<file path="src/rtl/cpu_ctrl32_pkg.sv">
`default_nettype none
// ============================================================================
// Module      : cpu_ctrl32_pkg
// Description : Shared constants for the RV32I multi-cycle control sequencer.
//               Holds the opcode constants for the ten instruction classes,
//               the 3-bit state encodings, the wb_sel/pc_sel encodings and
//               the one-hot opcode class structure.
// Revision    : 1.0 - initial release
// ============================================================================
package cpu_ctrl32_pkg;

    // RV32I major opcodes (inst[6:0])
    localparam logic [6:0] c_OP_ALU_R  = 7'b0110011;
    localparam logic [6:0] c_OP_ALU_I  = 7'b0010011;
    localparam logic [6:0] c_OP_LOAD   = 7'b0000011;
    localparam logic [6:0] c_OP_STORE  = 7'b0100011;
    localparam logic [6:0] c_OP_BRANCH = 7'b1100011;
    localparam logic [6:0] c_OP_JAL    = 7'b1101111;
    localparam logic [6:0] c_OP_JALR   = 7'b1100111;
    localparam logic [6:0] c_OP_LUI    = 7'b0110111;
    localparam logic [6:0] c_OP_AUIPC  = 7'b0010111;
    localparam logic [6:0] c_OP_ENV    = 7'b1110011;

    // Sequencer state encodings
    localparam logic [2:0] c_ST_FETCH  = 3'd0;
    localparam logic [2:0] c_ST_DECODE = 3'd1;
    localparam logic [2:0] c_ST_EXEC   = 3'd2;
    localparam logic [2:0] c_ST_MEM    = 3'd3;
    localparam logic [2:0] c_ST_WB     = 3'd4;
    localparam logic [2:0] c_ST_HALT   = 3'd5;
    localparam logic [2:0] c_ST_ERR    = 3'd6;

    typedef enum logic [2:0] {
        ST_FETCH  = c_ST_FETCH,
        ST_DECODE = c_ST_DECODE,
        ST_EXEC   = c_ST_EXEC,
        ST_MEM    = c_ST_MEM,
        ST_WB     = c_ST_WB,
        ST_HALT   = c_ST_HALT,
        ST_ERR    = c_ST_ERR
    } state_t;

    // Register-file write-back source
    localparam logic [1:0] c_WB_ALU = 2'd0;
    localparam logic [1:0] c_WB_MEM = 2'd1;
    localparam logic [1:0] c_WB_PC4 = 2'd2;

    // Next-PC source
    localparam logic [1:0] c_PC_PLUS4 = 2'd0;
    localparam logic [1:0] c_PC_IMM   = 2'd1;
    localparam logic [1:0] c_PC_ALU   = 2'd2;

    // One-hot opcode class
    typedef struct packed {
        logic alu_r;
        logic alu_i;
        logic load;
        logic store;
        logic branch;
        logic jal;
        logic jalr;
        logic lui;
        logic auipc;
        logic env;
    } opclass_t;

endpackage
`default_nettype wire

</file>
<file path="src/rtl/ctrl_opclass32.sv">
`default_nettype none
// ============================================================================
// Module      : ctrl_opclass32
// Description : Combinational RV32I opcode classifier.
//               opcode  : in  7  raw inst[6:0]
//               opclass : out    one-hot class (all zero when illegal)
//               illegal : out 1  opcode matches none of the ten classes
// Revision    : 1.0 - initial release
// ============================================================================
module ctrl_opclass32
    import cpu_ctrl32_pkg::*;
(
    input  logic [6:0] opcode,
    output opclass_t   opclass,
    output logic       illegal
);

    always_comb begin
        opclass = '0;
        case (opcode)
            c_OP_ALU_R:  opclass.alu_r  = 1'b1;
            c_OP_ALU_I:  opclass.alu_i  = 1'b1;
            c_OP_LOAD:   opclass.load   = 1'b1;
            c_OP_STORE:  opclass.store  = 1'b1;
            c_OP_BRANCH: opclass.branch = 1'b1;
            c_OP_JAL:    opclass.jal    = 1'b1;
            c_OP_JALR:   opclass.jalr   = 1'b1;
            c_OP_LUI:    opclass.lui    = 1'b1;
            c_OP_AUIPC:  opclass.auipc  = 1'b1;
            c_OP_ENV:    opclass.env    = 1'b1;
            default:     opclass        = '0;
        endcase
        illegal = ~|opclass;
    end

endmodule
`default_nettype wire

</file>
<file path="src/rtl/cpu_ctrl32.sv">
`default_nettype none
// ============================================================================
// Module      : cpu_ctrl32
// Description : Multi-cycle RV32I control sequencer
//               (FETCH/DECODE/EXEC/MEM/WB, plus sticky HALT and ERR).
//               Ports:
//                 clk, rst                   clock / sync active-high reset
//                 opcode, branch_taken       from decode unit / ALU
//                 ifu_req/ifu_ack, ir_we     instruction fetch handshake
//                 lsu_req/lsu_we/lsu_ack     data memory handshake
//                 rf_we, wb_sel              register-file write control
//                 pc_we, pc_sel              PC update control
//                 halt, err                  sticky status
//                 instret                    retired instruction count
//                 state                      current state (debug)
// Revision    : 1.0 - initial release
// ============================================================================
module cpu_ctrl32
    import cpu_ctrl32_pkg::*;
#(
    parameter int WIDTH       = 32,
    parameter int ACK_TIMEOUT = 255
) (
    input  logic             clk,
    input  logic             rst,
    input  logic [6:0]       opcode,
    input  logic             branch_taken,
    output logic             ifu_req,
    input  logic             ifu_ack,
    output logic             ir_we,
    output logic             lsu_req,
    output logic             lsu_we,
    input  logic             lsu_ack,
    output logic             rf_we,
    output logic [1:0]       wb_sel,
    output logic             pc_we,
    output logic [1:0]       pc_sel,
    output logic             halt,
    output logic             err,
    output logic [WIDTH-1:0] instret,
    output logic [2:0]       state
);

    // Counter only needs to reach ACK_TIMEOUT-1
    localparam int              c_TO_W    = (ACK_TIMEOUT > 1) ? $clog2(ACK_TIMEOUT) : 1;
    localparam logic [c_TO_W-1:0] c_TO_LAST = c_TO_W'(ACK_TIMEOUT - 1);

    state_t             r_state;
    logic [c_TO_W-1:0]  r_to_cnt;
    logic [WIDTH-1:0]   r_instret;
    logic               r_halt;
    logic               r_err;

    opclass_t           w_cls;
    logic               w_illegal;
    logic               w_to_last;
    logic               w_to_wb;

    ctrl_opclass32 u_opclass (
        .opcode  (opcode),
        .opclass (w_cls),
        .illegal (w_illegal)
    );

    assign w_to_last = (r_to_cnt == c_TO_LAST);
    // Classes that skip the memory phase and go straight to write-back
    assign w_to_wb   = w_cls.alu_r | w_cls.alu_i | w_cls.branch | w_cls.jal |
                       w_cls.jalr  | w_cls.lui   | w_cls.auipc;

    // Strobes: decoded from state, with ir_we and store retirement qualified
    // by the ack of the current cycle. Reset kills every strobe at once.
    always_comb begin
        ifu_req = 1'b0;
        ir_we   = 1'b0;
        lsu_req = 1'b0;
        lsu_we  = 1'b0;
        rf_we   = 1'b0;
        wb_sel  = c_WB_ALU;
        pc_we   = 1'b0;
        pc_sel  = c_PC_PLUS4;
        if (!rst) begin
            case (r_state)
                ST_FETCH: begin
                    ifu_req = 1'b1;
                    ir_we   = ifu_ack;
                end
                ST_MEM: begin
                    lsu_req = 1'b1;
                    lsu_we  = w_cls.store;
                    pc_we   = lsu_ack & w_cls.store;
                end
                ST_WB: begin
                    pc_we = 1'b1;
                    rf_we = ~w_cls.branch;
                    if (w_cls.load)
                        wb_sel = c_WB_MEM;
                    else if (w_cls.jal | w_cls.jalr)
                        wb_sel = c_WB_PC4;
                    if (w_cls.jalr)
                        pc_sel = c_PC_ALU;
                    else if (w_cls.jal | (w_cls.branch & branch_taken))
                        pc_sel = c_PC_IMM;
                end
                default: ;
            endcase
        end
    end

    always_ff @(posedge clk) begin
        if (rst) begin
            r_state   <= ST_FETCH;
            r_to_cnt  <= '0;
            r_instret <= '0;
            r_halt    <= 1'b0;
            r_err     <= 1'b0;
        end else begin
            // pc_we marks every retirement (WB, or store ack in MEM)
            if (pc_we)
                r_instret <= r_instret + 1'b1;
            case (r_state)
                ST_FETCH: begin
                    if (ifu_ack) begin
                        r_state <= ST_DECODE;
                    end else if (w_to_last) begin
                        r_state <= ST_ERR;
                        r_err   <= 1'b1;
                    end else begin
                        r_to_cnt <= r_to_cnt + 1'b1;
                    end
                end
                ST_DECODE: begin
                    if (w_cls.env) begin
                        r_state <= ST_HALT;
                        r_halt  <= 1'b1;
                    end else if (w_illegal) begin
                        r_state <= ST_ERR;
                        r_err   <= 1'b1;
                    end else begin
                        r_state <= ST_EXEC;
                    end
                end
                ST_EXEC: begin
                    if (w_cls.load | w_cls.store) begin
                        r_state  <= ST_MEM;
                        r_to_cnt <= '0;
                    end else if (w_to_wb) begin
                        r_state <= ST_WB;
                    end else begin
                        // opcode changed after DECODE: treat as illegal
                        r_state <= ST_ERR;
                        r_err   <= 1'b1;
                    end
                end
                ST_MEM: begin
                    if (lsu_ack) begin
                        if (w_cls.store) begin
                            r_state  <= ST_FETCH;
                            r_to_cnt <= '0;
                        end else begin
                            r_state <= ST_WB;
                        end
                    end else if (w_to_last) begin
                        r_state <= ST_ERR;
                        r_err   <= 1'b1;
                    end else begin
                        r_to_cnt <= r_to_cnt + 1'b1;
                    end
                end
                ST_WB: begin
                    r_state  <= ST_FETCH;
                    r_to_cnt <= '0;
                end
                ST_HALT: r_state <= ST_HALT;
                ST_ERR:  r_state <= ST_ERR;
                default: begin
                    r_state <= ST_ERR;
                    r_err   <= 1'b1;
                end
            endcase
        end
    end

    assign halt    = r_halt;
    assign err     = r_err;
    assign instret = r_instret;
    assign state   = r_state;

endmodule
`default_nettype wire

</file>
<file path="config.mk">
export PLATFORM = asap7
export DESIGN_NAME = cpu_ctrl32
export DESIGN_NICKNAME = d
export VERILOG_FILES = /design/src/rtl/cpu_ctrl32_pkg.sv /design/src/rtl/ctrl_opclass32.sv /design/src/rtl/cpu_ctrl32.sv
export SDC_FILE = /design/constraint.sdc
export NUM_CORES = 1
export LEC_CHECK = 0
export BUFFER_PORTS_ARGS = -buffer_cell BUFx4_ASAP7_75t_R
export CAP_MARGIN = 10
export CORE_MARGIN = 1
export CORE_UTILIZATION = 57
export CORNER = TC
export DETAILED_ROUTE_END_ITERATION = 8
export PLACE_DENSITY_LB_ADDON = 0.3
export SLEW_MARGIN = 20
export SYNTH_ARGS = -nofsm -noshare
export SYNTH_HDL_FRONTEND = slang
export SYNTH_HIERARCHICAL = 1
export SYNTH_MINIMUM_KEEP_SIZE = 0
export SYNTH_SLANG_ARGS = --single-unit
</file>
<file path="constraint.sdc">
# times in ps, capacitances in fF
create_clock -name clk -period 380 [get_ports clk]
set_input_delay 57 -clock clk [delete_from_list [all_inputs] [get_ports clk]]
set_output_delay 57 -clock clk [all_outputs]
set_load 0.5 [all_outputs]
</file>
<file path="asap7_excerpts/config.mk">
# From asap7/config.mk (excerpt)
# The design's config.mk overrides what is set with ?=.
export DONT_USE_CELLS          = *x1p*_ASAP7* *xp*_ASAP7*
export DONT_USE_CELLS          += SDF* ICG*
export PLACE_DENSITY ?= 0.60
export MIN_ROUTING_LAYER       ?= M2
export MIN_CLK_ROUTING_LAYER   ?= M4
export MAX_ROUTING_LAYER       ?= M7
</file>
<file path="asap7_excerpts/tech.lef">
# From asap7/lef/asap7_tech_1x_201209.lef (excerpt)
LAYER M1
  TYPE ROUTING ;
  DIRECTION VERTICAL ;
  PITCH 0.036 ;
  WIDTH 0.018 ;
END M1
LAYER M2
  TYPE ROUTING ;
  DIRECTION HORIZONTAL ;
  WIDTH 0.018 ;
  PITCH 0.045 0.036 ;
END M2
LAYER M3
  TYPE ROUTING ;
  DIRECTION VERTICAL ;
  PITCH 0.036 ;
  WIDTH 0.018 ;
END M3
LAYER M4
  TYPE ROUTING ;
  DIRECTION HORIZONTAL ;
  PITCH 0.048 ;
  WIDTH 0.024 ;
END M4
LAYER M5
  TYPE ROUTING ;
  DIRECTION VERTICAL ;
  PITCH 0.048 ;
  WIDTH 0.024 ;
END M5
LAYER M6
  TYPE ROUTING ;
  DIRECTION HORIZONTAL ;
  PITCH 0.064 ;
  WIDTH 0.032 ;
END M6
LAYER M7
  TYPE ROUTING ;
  DIRECTION VERTICAL ;
  PITCH 0.064 ;
  WIDTH 0.032 ;
  TYPE ROUTING ;
  DIRECTION VERTICAL ;
END M7
# From asap7/lef/asap7sc7p5t_28_R_1x_220121a.lef (excerpt)
SITE asap7sc7p5t
  CLASS CORE ;
  SIZE 0.054 BY 0.270 ;
END asap7sc7p5t
</file>
<file path="asap7_excerpts/setRC.tcl">
# From asap7/setRC.tcl (excerpt)
# kohm/um and fF/um, for estimates until the routed wires are extracted.
set_layer_rc -layer M2 -resistance 4.62311E-02 -capacitance 1.84542E-01
set_layer_rc -layer M3 -resistance 3.63251E-02 -capacitance 1.53955E-01
set_layer_rc -layer M4 -resistance 2.03083E-02 -capacitance 1.89434E-01
set_layer_rc -layer M5 -resistance 1.93005E-02 -capacitance 1.71593E-01
set_layer_rc -layer M6 -resistance 1.18619E-02 -capacitance 1.76146E-01
set_layer_rc -layer M7 -resistance 1.25311E-02 -capacitance 1.47030E-01
set_wire_rc -signal -resistance 3.23151E-02 -capacitance 1.73323E-01
set_wire_rc -clock -resistance 5.13971E-02 -capacitance 1.44549E-01
</file>
<file path="asap7_excerpts/cells.lib">
/* An excerpt, not the whole library; the values are those that the flow read. It holds, for a
   selection of cell families, the type with the most instances after synthesis (run 1). Some cells
   of the worst setup path after synthesis (run 1) are included. Delay tables are given for some
   arcs of that path. The other tables are samples, cut to their first index points. Units and
   nominal conditions, the same in each file, are given once. Everything else is left out. */
/* asap7/lib/NLDM/asap7sc7p5t_AO_RVT_TT_nldm_211120.lib.gz */
library (asap7sc7p5t_AO_RVT_TT_nldm_211120) {
  delay_model : table_lookup;
  capacitive_load_unit (1,ff);
  leakage_power_unit : "1pW";
  time_unit : "1ps";
  voltage_unit : "1V";
  nom_temperature : 25;
  nom_voltage : 0.7;
  operating_conditions (PVT_0P7V_25C) {
    process : 1;
    temperature : 25;
    voltage : 0.7;
  }
  lu_table_template (delay_template_7x7_x1) {
    variable_1 : input_net_transition;
    variable_2 : total_output_net_capacitance;
  }
  cell (AO21x1_ASAP7_75t_R) {
    area : 0.08748;
    pin (Y) {
      direction : output;
      function : "(A1 * A2) + (B)";
      max_capacitance : 46.08;
      timing () {
        related_pin : "A2";
        timing_sense : positive_unate;
        timing_type : combinational;
        cell_fall (delay_template_7x7_x1) {
          index_1 ("5, 10, 20, 40, 80, 160, 320");
          index_2 ("0.72, 1.44, 2.88, 5.76, 11.52, 23.04, 46.08");
          values ( \
            "18.8993, 21.9158, 27.1458, 36.7926, 55.5609, 92.9036, 167.492", \
            "20.3209, 23.341, 28.467, 38.1198, 56.8965, 94.2451, 168.837", \
            "23.3386, 26.3504, 31.5679, 41.2373, 60.0472, 97.4092, 171.982", \
            "28.2761, 31.4172, 36.8163, 46.514, 65.2414, 102.576, 177.176", \
            "35.1346, 38.3814, 43.853, 53.7463, 72.7057, 110.02, 184.604", \
            "44.605, 48.0888, 53.7249, 63.6852, 82.6602, 120.276, 195.039", \
            "57.8188, 61.7924, 67.9445, 78.1838, 97.1148, 134.594, 209.28" \
          );
        }
      }
    }
    pin (A1) {
      direction : input;
      capacitance : 0.556025;
      rise_capacitance : 0.556025;
      fall_capacitance : 0.547479;
    }
    pin (A2) {
      direction : input;
      capacitance : 0.57002;
      rise_capacitance : 0.57002;
      fall_capacitance : 0.56961;
    }
    pin (B) {
      direction : input;
      capacitance : 0.570737;
      rise_capacitance : 0.56451;
      fall_capacitance : 0.570737;
    }
  }
}
/* asap7/lib/NLDM/asap7sc7p5t_INVBUF_RVT_TT_nldm_220122.lib.gz */
library (asap7sc7p5t_INVBUF_RVT_TT_nldm_211120) {
  cell (INVx1_ASAP7_75t_R) {
    area : 0.04374;
    leakage_power () {
      value : 51.1588;
    }
    pin (Y) {
      direction : output;
      function : "!A";
      max_capacitance : 46.08;
    }
    pin (A) {
      direction : input;
      capacitance : 0.619928;
      rise_capacitance : 0.619928;
      fall_capacitance : 0.619647;
    }
  }
}
/* asap7/lib/NLDM/asap7sc7p5t_OA_RVT_TT_nldm_211120.lib.gz */
library (asap7sc7p5t_OA_RVT_TT_nldm_211120) {
  power_lut_template (power_template_7x7_x1) {
    variable_1 : input_transition_time;
    variable_2 : total_output_net_capacitance;
  }
  cell (OA21x2_ASAP7_75t_R) {
    area : 0.10206;
    leakage_power () {
      value : 177.822;
    }
    pin (Y) {
      direction : output;
      function : "(A1 * B) + (A2 * B)";
      max_capacitance : 92.16;
      internal_power () {
        related_pin : "B";
        when : "(!A1 * A2)";
        rise_power (power_template_7x7_x1) {
          index_1 ("5, 10, 20");
          index_2 ("1.44, 2.88");
          values ( \
            "0.171632, 0.179926", \
            "0.167973, 0.176017", \
            "0.163838, 0.167562" \
          );
        }
      }
    }
    pin (A1) {
      direction : input;
      capacitance : 0.554684;
      rise_capacitance : 0.547145;
      fall_capacitance : 0.554684;
    }
    pin (A2) {
      direction : input;
      capacitance : 0.584891;
      rise_capacitance : 0.583924;
      fall_capacitance : 0.584891;
    }
    pin (B) {
      direction : input;
      capacitance : 0.572654;
      rise_capacitance : 0.572654;
      fall_capacitance : 0.565111;
    }
  }
}
/* asap7/lib/NLDM/asap7sc7p5t_SEQ_RVT_TT_nldm_220123.lib */
library (asap7sc7p5t_SEQ_RVT_TT_nldm_220123) {
  power_lut_template (passive_power_template_7x1) {
    variable_1 : input_transition_time;
  }
  cell (DFFHQNx1_ASAP7_75t_R) {
    area : 0.2916;
    leakage_power () {
      value : 229.737;
    }
    pin (QN) {
      direction : output;
      function : "IQN";
      max_capacitance : 46.08;
    }
    pin (CLK) {
      direction : input;
      capacitance : 0.474736;
      rise_capacitance : 0.474467;
      fall_capacitance : 0.474736;
      internal_power () {
        when : "(!D * !QN)";
        fall_power (passive_power_template_7x1) {
          index_1 ("5, 10");
          values ( \
            "0.573837, 0.570405" \
          );
        }
      }
    }
    pin (D) {
      direction : input;
      capacitance : 0.558822;
      rise_capacitance : 0.558822;
      fall_capacitance : 0.555706;
    }
    ff (IQN,IQNN) {
      clocked_on : "CLK";
      next_state : "!D";
    }
  }
}
/* asap7/lib/NLDM/asap7sc7p5t_SIMPLE_RVT_TT_nldm_211120.lib.gz */
library (asap7sc7p5t_SIMPLE_RVT_TT_nldm_211120) {
  lu_table_template (delay_template_7x7_x1) {
    variable_1 : input_net_transition;
    variable_2 : total_output_net_capacitance;
  }
  cell (AND3x1_ASAP7_75t_R) {
    area : 0.08748;
    leakage_power () {
      value : 100.76;
    }
    pin (Y) {
      direction : output;
      function : "(A * B * C)";
      max_capacitance : 46.08;
      timing () {
        related_pin : "B";
        timing_sense : positive_unate;
        timing_type : combinational;
        cell_rise (delay_template_7x7_x1) {
          index_1 ("5, 10, 20, 40, 80, 160, 320");
          index_2 ("0.72, 1.44, 2.88, 5.76, 11.52, 23.04, 46.08");
          values ( \
            "22.9573, 26.7061, 33.1734, 44.982, 67.8443, 113.285, 204.001", \
            "24.1001, 27.8392, 34.2918, 46.1185, 68.9829, 114.424, 205.138", \
            "26.3619, 30.0796, 36.5231, 48.3377, 71.2109, 116.645, 207.375", \
            "30.2558, 34.1009, 40.6426, 52.5282, 75.4107, 120.863, 211.598", \
            "36.0929, 39.9638, 46.6283, 58.6928, 81.8073, 127.282, 218.033", \
            "44.0733, 48.1499, 54.9234, 67.0659, 90.2441, 136.11, 226.82", \
            "55.2132, 59.7234, 66.812, 79.244, 102.313, 148.075, 239.221" \
          );
        }
      }
    }
    pin (A) {
      direction : input;
      capacitance : 0.589755;
      rise_capacitance : 0.589102;
      fall_capacitance : 0.589755;
    }
    pin (B) {
      direction : input;
      capacitance : 0.553015;
      rise_capacitance : 0.553015;
      fall_capacitance : 0.541101;
    }
    pin (C) {
      direction : input;
      capacitance : 0.55229;
      rise_capacitance : 0.55229;
      fall_capacitance : 0.539277;
    }
  }
  cell (OR3x1_ASAP7_75t_R) {
    area : 0.08748;
    leakage_power () {
      value : 98.7865;
    }
    pin (Y) {
      direction : output;
      function : "(A) + (B) + (C)";
      max_capacitance : 46.08;
    }
    pin (A) {
      direction : input;
      capacitance : 0.591509;
      rise_capacitance : 0.591509;
      fall_capacitance : 0.589412;
    }
    pin (B) {
      direction : input;
      capacitance : 0.553062;
      rise_capacitance : 0.541743;
      fall_capacitance : 0.553062;
    }
    pin (C) {
      direction : input;
      capacitance : 0.553348;
      rise_capacitance : 0.540973;
      fall_capacitance : 0.553348;
    }
  }
}
</file>
## Yosys cells after proc, flatten, opt, wreduce, memory -nomap -nowiden

Cells that the tools add are included.

- Equality and inequality tests: 25
- Bitwise logic cells: 13
- Reductions and logical operators: 7
- $add $sub $neg: 2
- Multiplexer cells: 53

Operators by type and width:

| kind | number |
|---|---|
| 8-bit 2-to-1 mux | 5 |
| 32-bit by 1-bit adder with 32-bit output, second input constant | 1 |
| 8-bit case mux with 4 select lines | 1 |
| 1-bit 2-to-1 mux | 29 |
| 7-bit == test, second input constant | 4 |
| 7-bit by 6-bit == test with 1-bit output, second input constant | 3 |
| 3-bit 2-to-1 mux | 7 |
| 3-bit case mux with 6 select lines | 1 |
| 2-bit 2-to-1 mux | 8 |
| 7-bit by 5-bit == test with 1-bit output, second input constant | 2 |
| 2-bit != test, second input constant | 7 |
| 10-bit OR reduction | 1 |
| 3-bit == test, second input constant | 3 |
| 1-bit OR | 9 |
| 8-bit by 1-bit adder with 8-bit output, second input constant | 1 |
| 8-bit == test, second input constant | 1 |
| 7-bit by 2-bit == test with 1-bit output, second input constant | 1 |
| 7-bit AND reduction | 1 |
| 3-bit by 2-bit == test with 1-bit output, second input constant | 2 |
| 1-bit case mux with 5 select lines | 1 |
| 4-bit AND reduction | 1 |
| 4-bit nonzero test | 1 |
| 3-bit by 1-bit == test with 1-bit output, second input constant | 1 |
| 3-bit logical NOT | 1 |
| other kinds (6) | 8 |

- Output and inout port bits: 47
- Register bits after elaboration: 45
- Bits of input ports: 12

## Logic depth before layout (Yosys ltp)

Gate-level depths: netlist (run 1).

- Depth in word-level cells: 11
- Mapped depth: 10
- Gate-level depth less buffers: 9

## Cells and area by module

The synthesis (run 1) kept the hierarchy.

Modules (own cells, without submodules):

| module | instances | cells each | area an instance (µm²) | sequential area each (µm²) |
|---|---|---|---|---|
| cpu_ctrl32 | 1 | 339 | 39.993 | 13.122 |
| ctrl_opclass32 | 1 | 23 | 2.056 | 0.000 |

## Worst setup path before layout (run 1)

Ideal clock, no wire load.

- Kind: input -> register
- From: input port opcode[3]
- To: register r_instret[14] (netlist: instret[14])
- Required time: 362.0 ps
- Arrival: 333.2 ps
- Path buffers: 1
- Setup slack: 28.8 ps
- Cell stages on the path: 10
- Cell sequence: INVx1 -> AND4x1 -> AND3x1 -> INVx1 -> OR5x1 -> AO21x1 -> BUFx3 -> INVx4 -> AND4x1 -> OA21x2

RTL lines:

| element | RTL line | source |
|---|---|---|
| from (decl) | cpu_ctrl32.sv:26 | `input logic [6:0] opcode,` |
| to (signal assigned) | cpu_ctrl32.sv:119 | `r_instret <= r_instret + 1'b1;` |
| to (decl) | cpu_ctrl32.sv:50 | `logic [WIDTH-1:0] r_instret;` |

## Use of the excerpt's cells after synthesis (run 1)

Instances and area:

| library cell | number | area of all instances (µm²) |
|---|---|---|
| INVx1 | 50 | 2.187 |
| DFFHQNx1 | 45 | 13.122 |
| OR3x1 | 34 | 2.974 |
| OA21x2 | 33 | 3.368 |
| AND3x1 | 26 | 2.274 |
| AO21x1 | 8 | 0.700 |
| other types (28) | 166 | 17.423 |
| total | 362 | 42.049 |

## Cell delays on the worst setup path before layout (run 1)

Ideal clock, no wire load.

- Kind: input -> register
- Arrival at the input port: 57.0 ps

Arcs:

| library cell | pins | edge in and out | input slew (ps) | output load (fF) | arc delay (ps) | output arrival (ps) |
|---|---|---|---|---|---|---|
| INVx1 | A to Y | fall to rise | 0.0 | 1.53 | 8.4 | 65.4 |
| AND4x1 | D to Y | rise to rise | 15.1 | 3.37 | 44.5 | 110.0 |
| AND3x1 | B to Y | rise to rise | 37.0 | 2.16 | 36.8 | 146.7 |
| INVx1 | A to Y | rise to fall | 25.3 | 1.96 | 16.5 | 163.3 |
| OR5x1 | E to Y | fall to fall | 18.8 | 2.10 | 56.1 | 219.3 |
| AO21x1 | A2 to Y | fall to fall | 26.2 | 0.63 | 24.5 | 243.8 |
| BUFx3 | A to Y | fall to fall | 9.6 | 6.66 | 25.2 | 269.1 |
| INVx4 | A to Y | fall to rise | 19.4 | 5.01 | 13.8 | 282.8 |
| AND4x1 | B to Y | rise to rise | 15.8 | 0.58 | 29.6 | 312.4 |
| OA21x2 | A2 to Y | rise to rise | 13.7 | 0.56 | 20.9 | 333.2 |

- Arrival: 333.2 ps
- Required time: 362.1 ps
- Setup slack: 28.8 ps

==> results.md, run 1 <==
- Data required time of the critical path: 323 ps
- Vias per cell: 7.021
- Total Nets Final: 434
- Setup-failing EPs final: 0
- Max FO, Critical Path: 6
- DRT Pass-1 Iters: 3
- Multi-input logic area: 24.82 um2
- Crit end category: primary output
- Tmin final: 371.3 ps
- Clock sinks: 45
- Power Density: 5959 nW/um2
- CP Launch Type: input pin
- Synth Warn #: 33
- Post-synthesis sequential area ratio: 31.21%
- Root Driver: BUFx2
- Worst Hold Class: input pin to flip-flop
- Unique masters post-synth: 34
- Filler cells: 417
- DR vias: 3,405
- Post-CTS resize count: 0
- Post-layout util: 70.54%
- Crit share post-route: 97.71%
- CTS Hold Bufs: 0
- Final slew viol count: 0
- Cell row count: 31
- Total core area: 71.41 um2
- Initial Utilization: 58.88%
- GRT overflow: 0
- Worst slew pin tran: 76.36 ps
- Fin Setup TNS: 0 ps
- Max Cap Viol: 0
- # diodes: 0
- Wirelength per Cell: 1.662 um
- Max Buffers Root-to-Sink: 2
- RSZ-0062 raised after global routing: false
- Register Area: 13.14 um2
- Clk slew on worst S/H paths: 44 ps
- Crit path arrival time: 314 ps
- M3 wire len: 417 um
- VDD IR max: 1.808 mV
- Dpl cells: 477
- FMAX: 2693 MHz
- First-pass GRT wire length: 1.373 mm
- Clk Latency, worst-skew pair: 59 ps
- M2 WL: 296 um
- Hold path startpoint: rst
- Status: finished clean
- Area Overhead vs Synth: 19.80%
- Cells after Synth: 362
- Leakage: 52.27 nW
- Fin cells: 485
- Synthesized area: 42.05 um2
- Worst slew margin: 76.14%
- Net Count, Synth: 374
- Skew final: 7.279 ps
- Chip Height: 10.59 um
- Io pins: 59
- Crit path kind: input pin to primary output
- Port Buf Inserts: 58
- Final wirelength: 806 um
- Horiz. Die Dim: 10.59 um
- Post-CTS Setup Bufs: 0
- Final Hold Fails: 0
- M4 WL: 67 um
- Vias in the first global route: 3,255
- DRC viols: 0
- Total CTS buffers: 5
- Syn_area_per_cell: 0.1162 um2
- Share of layout cells above drive strength 1: 37.83%
- CTS tree: built
- All-Layer GR Usage: 9.145%
- Pin count of the biggest net entering global routing: 20
- Routed Antenna Nets: 0
- Initial DRC count: 138
- H-tree depth: 2
- #FFs+latches synth: 45
- Critical R2R Launch: instret[16]
- DP HPWL: 623.3 um
- RD Place Congestion: 0.5280
- Critical path startpoint: opcode[3]
- Area of the die: 112.1 um2
metrics by stage:
stage | total power [W] | hold slack [ps] | area [um2] | worst slack [ps]
6_report | 0.0003002 | 28.59 | 50.37 | 8.687
3_5_place_dp | 0.0002326 | 54.35 | 49.62 | 2.369
4_1_cts | 0.0003000 | 28.87 | 50.33 | 2.666
2_1_floorplan | 0.0002163 | 51.95 | 42.05 | 28.81
5_1_grt | 0.0003081 | 28.14 | 50.37 | 3.873
3_3_place_gp | 0.0002322 | 53.73 | 49.62 | 6.422
area by class of cell:
| type | instances | area share, % |
|---|---|---|
| clock inverter | 1 | 0.2315 |
| inverter | 55 | 5.065 |
| sequential | 45 | 26.08 |
| multi-input combinational | 242 | 49.26 |
| tap | 62 | 3.589 |
| clock buffer | 7 | 1.187 |
| timing repair buffer | 73 | 14.59 |
critical path, cell delays in order:
cell    delay, ps
BUFx4          25
INVx1          14
AND4x2         46
AND3x1         33
INVx1          17
OR5x1          54
AO21x2         33
INVx4          11
BUFx4          23
Yosys cell counts, drive strengths merged:
| cell | number | area share [%] |
|---|---|---|
| OR4 | 18 | 4.4 |
| OAI21 | 13 | 3.6 |
| AOI21 | 18 | 5.0 |
| INV | 55 | 6.1 |
| NOR3 | 5 | 1.9 |
| OR5 | 11 | 3.1 |
| AND5 | 4 | 1.1 |
| AO33 | 1 | 0.35 |
| XOR2 | 3 | 1.1 |
| AND2 | 13 | 2.7 |
| BUF | 20 | 3.8 |
| AOI211 | 1 | 0.42 |
| DFFHQN | 45 | 31 |
| AO21 | 9 | 1.9 |
| OA211 | 7 | 1.9 |
| XNOR2 | 4 | 1.5 |
| OR3 | 34 | 7.1 |
| AND3 | 26 | 5.4 |
| OA21 | 33 | 8.0 |
| AO32 | 1 | 0.28 |
| OA22 | 1 | 0.35 |
| OR2 | 3 | 0.62 |
| NOR2 | 19 | 4.0 |
| NAND2 | 9 | 1.9 |
| AND4 | 9 | 2.3 |
layout by cell type (no fill, tap or decap), drive strengths merged, types with 11 or more instances in the layout:
cell type	n
OR5	11
INV	56
OR3	34
OR4	18
OAI21	13
OA21	33
BUF	80
NOR2	19
DFFHQN	45
AND2	13
AOI21	18
AND3	26
logic make-up (layout without fill, tap and decap cells):
group / Yosys count / in the layout / share of synthesized area (%)
simple gates: 151 / 151 / 34.43
compound gates: 84 / 84 / 21.84
buf+inv: 75 / 136 / 9.847
flops: 45 / 45 / 31.21
xor+xnor: 7 / 7 / 2.670
registers in the layout, summed over array words and instances (netlist names):
signal    count
err           1
halt          1
instret      32
r_to_cnt      8
state         3
worst paths after layout:
check             depth (start not counted)           to  slack (ps)
hold reg to reg                           1          err          52
hold / removal                            2   instret[4]          29
setup reg to reg                          5  instret[30]          58
setup / recovery                          9        pc_we           9
power by group:
group,switching [W],internal (W),leakage (nW),total [W]
Clock,0.0000487,0.0000249,0.767,0.0000736
Combinational,0.0000356,0.0000372,41.6,0.0000729
Sequential,0.00000718,0.000146,9.92,0.000154
Total,0.0000916,0.000209,52.3,0.000300
metal layers:
| metal | share of wire, % | track usage (%) |
|---|---|---|
| M2 | 37 | 19.88 |
| M3 | 52 | 19.34 |
| M7 | 0 | 0 |
| M6 | 0 | 0 |
| M4 | 8.3 | 2.576 |
| M5 | 3.1 | 2.341 |
No activity file was read; power rests on OpenSTA's default activity.
==> inputs of run 2 (changes only) <==
- BUFFER_PORTS_ARGS: -buffer_cell BUFx4_ASAP7_75t_R -> -buffer_cell BUFx2_ASAP7_75t_R
==> results.md, run 2 (synthesis results as in run 1) <==
- DRC viols: 0 (unchanged)
- DR vias: 3,382 (-0.68%)
- Final wirelength: 790 um (-2.0%)
- Commonest non-fill, non-tap cell in the layout: BUFx2
- Cell row count: 31 (unchanged)
- Initial Utilization: 58.88% (unchanged)
- GRT overflow: 0 (unchanged)
- Crit share post-route: 97.78% (about the same)
- Filler cells: 403 (-3.4%)
- Max reg flops: 32 (unchanged)
- Max Buffers Root-to-Sink: 2 (unchanged)
- Final slew viol count: 0 (unchanged)
- Power Density: 6196 nW/um2 (+4.0%)
- RSZ-0062 raised after global routing: false
- H-tree depth: 2 (unchanged)
- Comb pwr share: 22.4% (-1.9 points)
- Final Hold Fails: 0 (unchanged)
- Clk Latency, worst-skew pair: 56 ps (-2 ps)
- Total CTS buffers: 5 (unchanged)
- CP Launch Type: input pin
- Worst slew pin tran: 110.6 ps (+34.26 ps)
- Clock sinks: 45 (unchanged)
- Wirelength per Cell: 1.636 um (-1.6%)
- Post-CTS Setup Bufs: 0 (unchanged)
- DP HPWL: 614.4 um (-1.4%)
- Vias per cell: 7.002 (-0.26%)
- CTS Hold Bufs: 0 (unchanged)
- Share of layout cells above drive strength 1: 37.29% (-0.53 points)
- Max FO, Critical Path: 7 (+1)
- Crit path arrival time: 315 ps (about the same)
- Total Nets Final: 432 (-0.46%)
- Area Overhead vs Synth: 15.50%
- Commonest non-fill, non-tap cells in the layout: BUFx2, INVx1, DFFHQNx1
- All-Layer GR Usage: 8.649% (-0.50 points)
- Fin Setup TNS: 0 ps (unchanged)
- Port Buf Inserts: 58 (unchanged)
- Crit path kind: input pin to primary output
- Skew final: 6.435 ps (-0.8436 ps)
- Fin cells: 483 (-0.41%)
- Clock power frac: 26.0% (+1.5 points)
- Chip Height: 10.59 um (unchanged)
- P_int: 0.0002106 W (+1.0%)
- # diodes: 0 (unchanged)
- Area of the die: 112.1 um2 (unchanged)
- Clk slew on worst S/H paths: 45 ps (about the same)
- Root Driver: BUFx2
- Total core area: 71.41 um2 (unchanged)
- Data required time of the critical path: 323 ps (about the same)
- Crit end category: primary output
- Setup-failing EPs final: 0 (unchanged)
- Seq pwr share: 51.6% (+0.4 points)
- Leakage: 46.89 nW (-10%)
- Initial DRC count: 72 (-48%)
- Vias in the first global route: 3,138 (-3.6%)
- Pin count of the biggest net entering global routing: 23 (+15%)
- VDD IR max: 2.172 mV (+20%)
- Sw Share: 29.98% (-0.52 points)
- Status: finished clean
- FMAX: 2691 MHz (about the same)
- Routed Antenna Nets: 0 (unchanged)
- Worst Hold Class: input pin to flip-flop
- Dpl cells: 475 (-0.42%)
- Max Cap Viol: 0 (unchanged)
- DRT Pass-1 Iters: 3 (unchanged)
- RD Place Congestion: 0.5362 (+1.6%)
- Switching pwr: 0.00009022 W (-1.5%)
- Tmin final: 371.6 ps (+0.2638 ps)
- Worst slew margin: 65.43% (-11 points)
- Horiz. Die Dim: 10.59 um (unchanged)
- First-pass GRT wire length: 1.300 mm (-5.3%)
- Post-CTS resize count: 0 (unchanged)
- Io pins: 59 (unchanged)
- CTS tree: built
## run 2: layout make-up
type	instances	area [um2]	area share, %
Clock inverter	1	0.1021	0.2101
Tap cell	62	1.808	3.723
Multi-Input combinational cell	242	24.80	51.07
Timing Repair Buffer	71	5.482	11.29
Inverter	55	2.552	5.254
Clock buffer	7	0.6853	1.411
Sequential cell	45	13.14	27.05
## run 2: worst max-delay path: stages
cell and delay, ps:
BUFx2 17, INVx1 12, AND4x2 45, AND3x1 32, INVx1 18, OR5x1 58, AO21x1 35, INVx4 17
BUFx2 20
## run 2: layer usage
layer  global-route usage, %  wire [um]  vias up
M1                         -          -     1388
M2                     18.50        298     1782
M3                     18.36        404      178
M4                     2.612         63       34
M5                     2.303         23        0
M6                         0          0        0
M7                         0          0        -
## run 2: per-stage QoR
stage	setup WS (ps)	hold slack [ps]	utilization, %	cell area (um2)	total power [W]
global route	0.3889	22.12	68.01	48.57	0.0003093
detailed placement	5.621	54.13	66.86	47.75	0.0002286
floorplan	28.81	51.95	-	42.05	0.0002163
finish	8.423	25.01	68.01	48.57	0.0003009
CTS	5.821	23.99	67.97	48.54	0.0003012
global placement	8.939	53.88	66.86	47.75	0.0002280
## run 2: final timing paths
path	from	to	slack (ps)	cells past startpoint
worst max-delay path	opcode[3]	pc_we	8	9
worst min-delay path	rst	instret[4]	25	2
worst max register to register	instret[16]	instret[30]	57	5
worst min register to register	err	err	52	1
## run 2: power by group through the flow
stage	registers, W	logic (W)	clock network [W]
global route	0.000156	0.0000707	0.0000829
floorplan	0.000155	0.0000609	0
global placement	0.000162	0.0000664	0
CTS	0.000155	0.0000673	0.0000788
finish	0.000155	0.0000674	0.0000782
detailed placement	0.000162	0.0000670	0
==> inputs of run 3 (changes only) <==
- CORE_ASPECT_RATIO: unset -> 0.6
- CORE_UTILIZATION: 57 -> 58
- CTS_BUF_LIST: unset -> BUFx2_ASAP7_75t_R
==> results.md, run 3 (synthesis results as in run 1) <==
- CTS tree: built
- Fin Setup TNS: 0 ps (unchanged)
- PnR Total Power: 0.0002889 W (-4.0%)
- FMAX: 2685 MHz (-0.23%)
- Max reg flops: 32 (unchanged)
- First-pass GRT wire length: 1.500 mm (+15%)
- Pre-CTS setup slack: 6.280 ps (+0.6581 ps)
- Worst flop-to-flop path endpoint: instret[30]
- Area Overhead vs Synth: 14.04%
- Post-CTS Setup Bufs: 0 (unchanged)
- Worst slew pin tran: 78.02 ps (-32.60 ps)
- VDD IR max: 3.090 mV (+42%)
- Max incr delay on CP: 57 ps (about the same)
- DR vias: 3,536 (+4.6%)
- Crit path max-delay cell type: OR5x1
- GRT overflow: 0 (unchanged)
- Cell row count: 24 (-23%)
- M4 WL: 136 um (+120%)
- Vias per cell: 7.539 (+7.7%)
- # diodes: 0 (unchanged)
- Data required time of the critical path: 323 ps (about the same)
- Setup-failing EPs final: 0 (unchanged)
- Worst reg2reg setup slack: 55 ps (-2 ps)
- Max Buffers Root-to-Sink: 2 (unchanged)
- Status: finished clean
- Final wirelength: 902 um (+14%)
- DRC viols: 0 (unchanged)
- Max FO, Critical Path: 7 (unchanged)
- Skew final: 7.481 ps (+1.046 ps)
- Clk Latency, worst-skew pair: 57 ps (about the same)
- Tmin final: 372.4 ps (+0.8543 ps)
- Critical path startpoint: opcode[2]
- DP HPWL: 708.8 um (+15%)
- Io pins: 59 (unchanged)
- Wirelength per Cell: 1.923 um (+18%)
- Root Driver: BUFx2
- Post-CTS resize count: 0 (unchanged)
- Leakage: 46.48 nW (-0.88%)
- Post-layout util: 67.51% (-0.50 points)
- Critical R2R Launch: instret[16]
- Crit path kind: input pin to primary output
- R2r worst-path depth: 5 (unchanged)
- Total CTS buffers: 5 (unchanged)
- Crit share post-route: 98.01% (+0.22 points)
- Worst hold endpoint: state[2]
- PnR worst setup slack: 7.569 ps (-0.8543 ps)
- Hold Path Depth: 2 (unchanged)
- Port Buf Inserts: 58 (unchanged)
- M3 wire len: 370 um (-8.4%)
- DRT Pass-1 Iters: 4 (+1)
- Horiz. Die Dim: 12.99 um (+23%)
- Final Hold Fails: 0 (unchanged)
- Share of layout cells above drive strength 1: 37.53% (+0.24 points)
- All-Layer GR Usage: 10.06% (+1.4 points)
- Pin count of the biggest net entering global routing: 23 (unchanged)
- Area of the die: 111.7 um2 (-0.39%)
- Clk slew on worst S/H paths: 42 ps (-3 ps)
- Worst Hold Class: input pin to flip-flop
- Vias in the first global route: 3,191 (+1.7%)
- CP Launch Type: input pin
- RD Place Congestion: 0.5646 (+5.3%)
- RSZ-0062 raised after global routing: false
- M2 WL: 368 um (+23%)
- Critical-path cell list: BUFx2 > INVx1 > AND4x2 > AND3x1 > INVx1 > OR5x1 > AO21x1 > INVx4 > BUFx2
- Final slew viol count: 0 (unchanged)
- Total Nets Final: 432 (unchanged)
- Chip Height: 8.595 um (-19%)
- Initial Utilization: 59.20% (+0.31 points)
- CTS Hold Bufs: 0 (unchanged)
- Routed Antenna Nets: 0 (unchanged)
- Worst slew margin: 75.62% (+10 points)
- Commonest non-fill, non-tap cell in the layout: BUFx2
- Hold path startpoint: rst
- Commonest non-fill, non-tap cells in the layout: BUFx2, INVx1, DFFHQNx1
- Clock sinks: 45 (unchanged)
- Max Cap Viol: 0 (unchanged)
- H-tree depth: 2 (unchanged)
- Crit path arrival time: 315 ps (about the same)
- Total core area: 71.03 um2 (-0.53%)
- Initial DRC count: 122 (+69%)
- Power Density: 6025 nW/um2 (-2.8%)
- Crit end category: primary output
-- run 3: cell types whose count changed in the layout (fill, tap and decap cells not counted) --
| cell | previous run | this run |
|---|---|---|
| INVx5 | 1 | 0 |
| DFFHQNx1 | 44 | 43 |
| BUFx10 | 1 | 0 |
| INVx2 | 2 | 3 |
| INVx3 | 1 | 3 |
| BUFx4f | 1 | 0 |
| DFFHQNx2 | 1 | 2 |
-- run 3: cell type report --
| cell class | count | area (um2) |
|---|---|---|
| multi-input cells | 242 | 24.80 |
| fillers | 384 | 23.08 |
| flip-flops and latches | 45 | 13.15 |
| repair buffers | 71 | 5.482 |
| inverters | 55 | 2.552 |
| well taps | 48 | 1.400 |
| clock buffers | 5 | 0.3645 |
| clock inverters | 3 | 0.2041 |
-- run 3: critical path: cells and delay by family --
kind	cells	cell delay, ps
and+or+nand+nor	3	137
buffers and inverters	5	84
AOI/OAI and AO/OA	1	35
-- run 3: metal layers --
metal  track usage [%]  vias up  part of all wire [%]
M3               16.05      284                    41
M7                   0        -                     0
M6                   0        0                     0
M1                   -     1388                     -
M4               4.067       36                    15
M5               2.254        0                   2.9
M2               27.11     1828                    41
-- run 3: power breakdown --
group          internal [W]  switching (W)   total, W  leakage (nW)
clock             0.0000164      0.0000472  0.0000636         0.546
sequential         0.000147     0.00000868   0.000155          9.98
combinational     0.0000333      0.0000366  0.0000700          36.0
total              0.000196      0.0000924   0.000289          46.5
-- run 3: per-stage QoR --
step	cells	hold slack, ps	instance area (um2)
2_1_floorplan	362	51.95	42.05
3_3_place_gp	461	55.01	47.34
3_5_place_dp	461	56.67	47.34
4_1_cts	469	18.49	47.91
5_1_grt	469	16.66	47.95
6_report	469	19.39	47.95
-- run 3: worst max path at each step --
stage	end	slack, ps
final	pc_we	8
after global routing	pc_we	2
after CTS	pc_we	6
after global placement	pc_we	8
after detailed placement	instret[6]	6
after floorplan	instret[14]	29
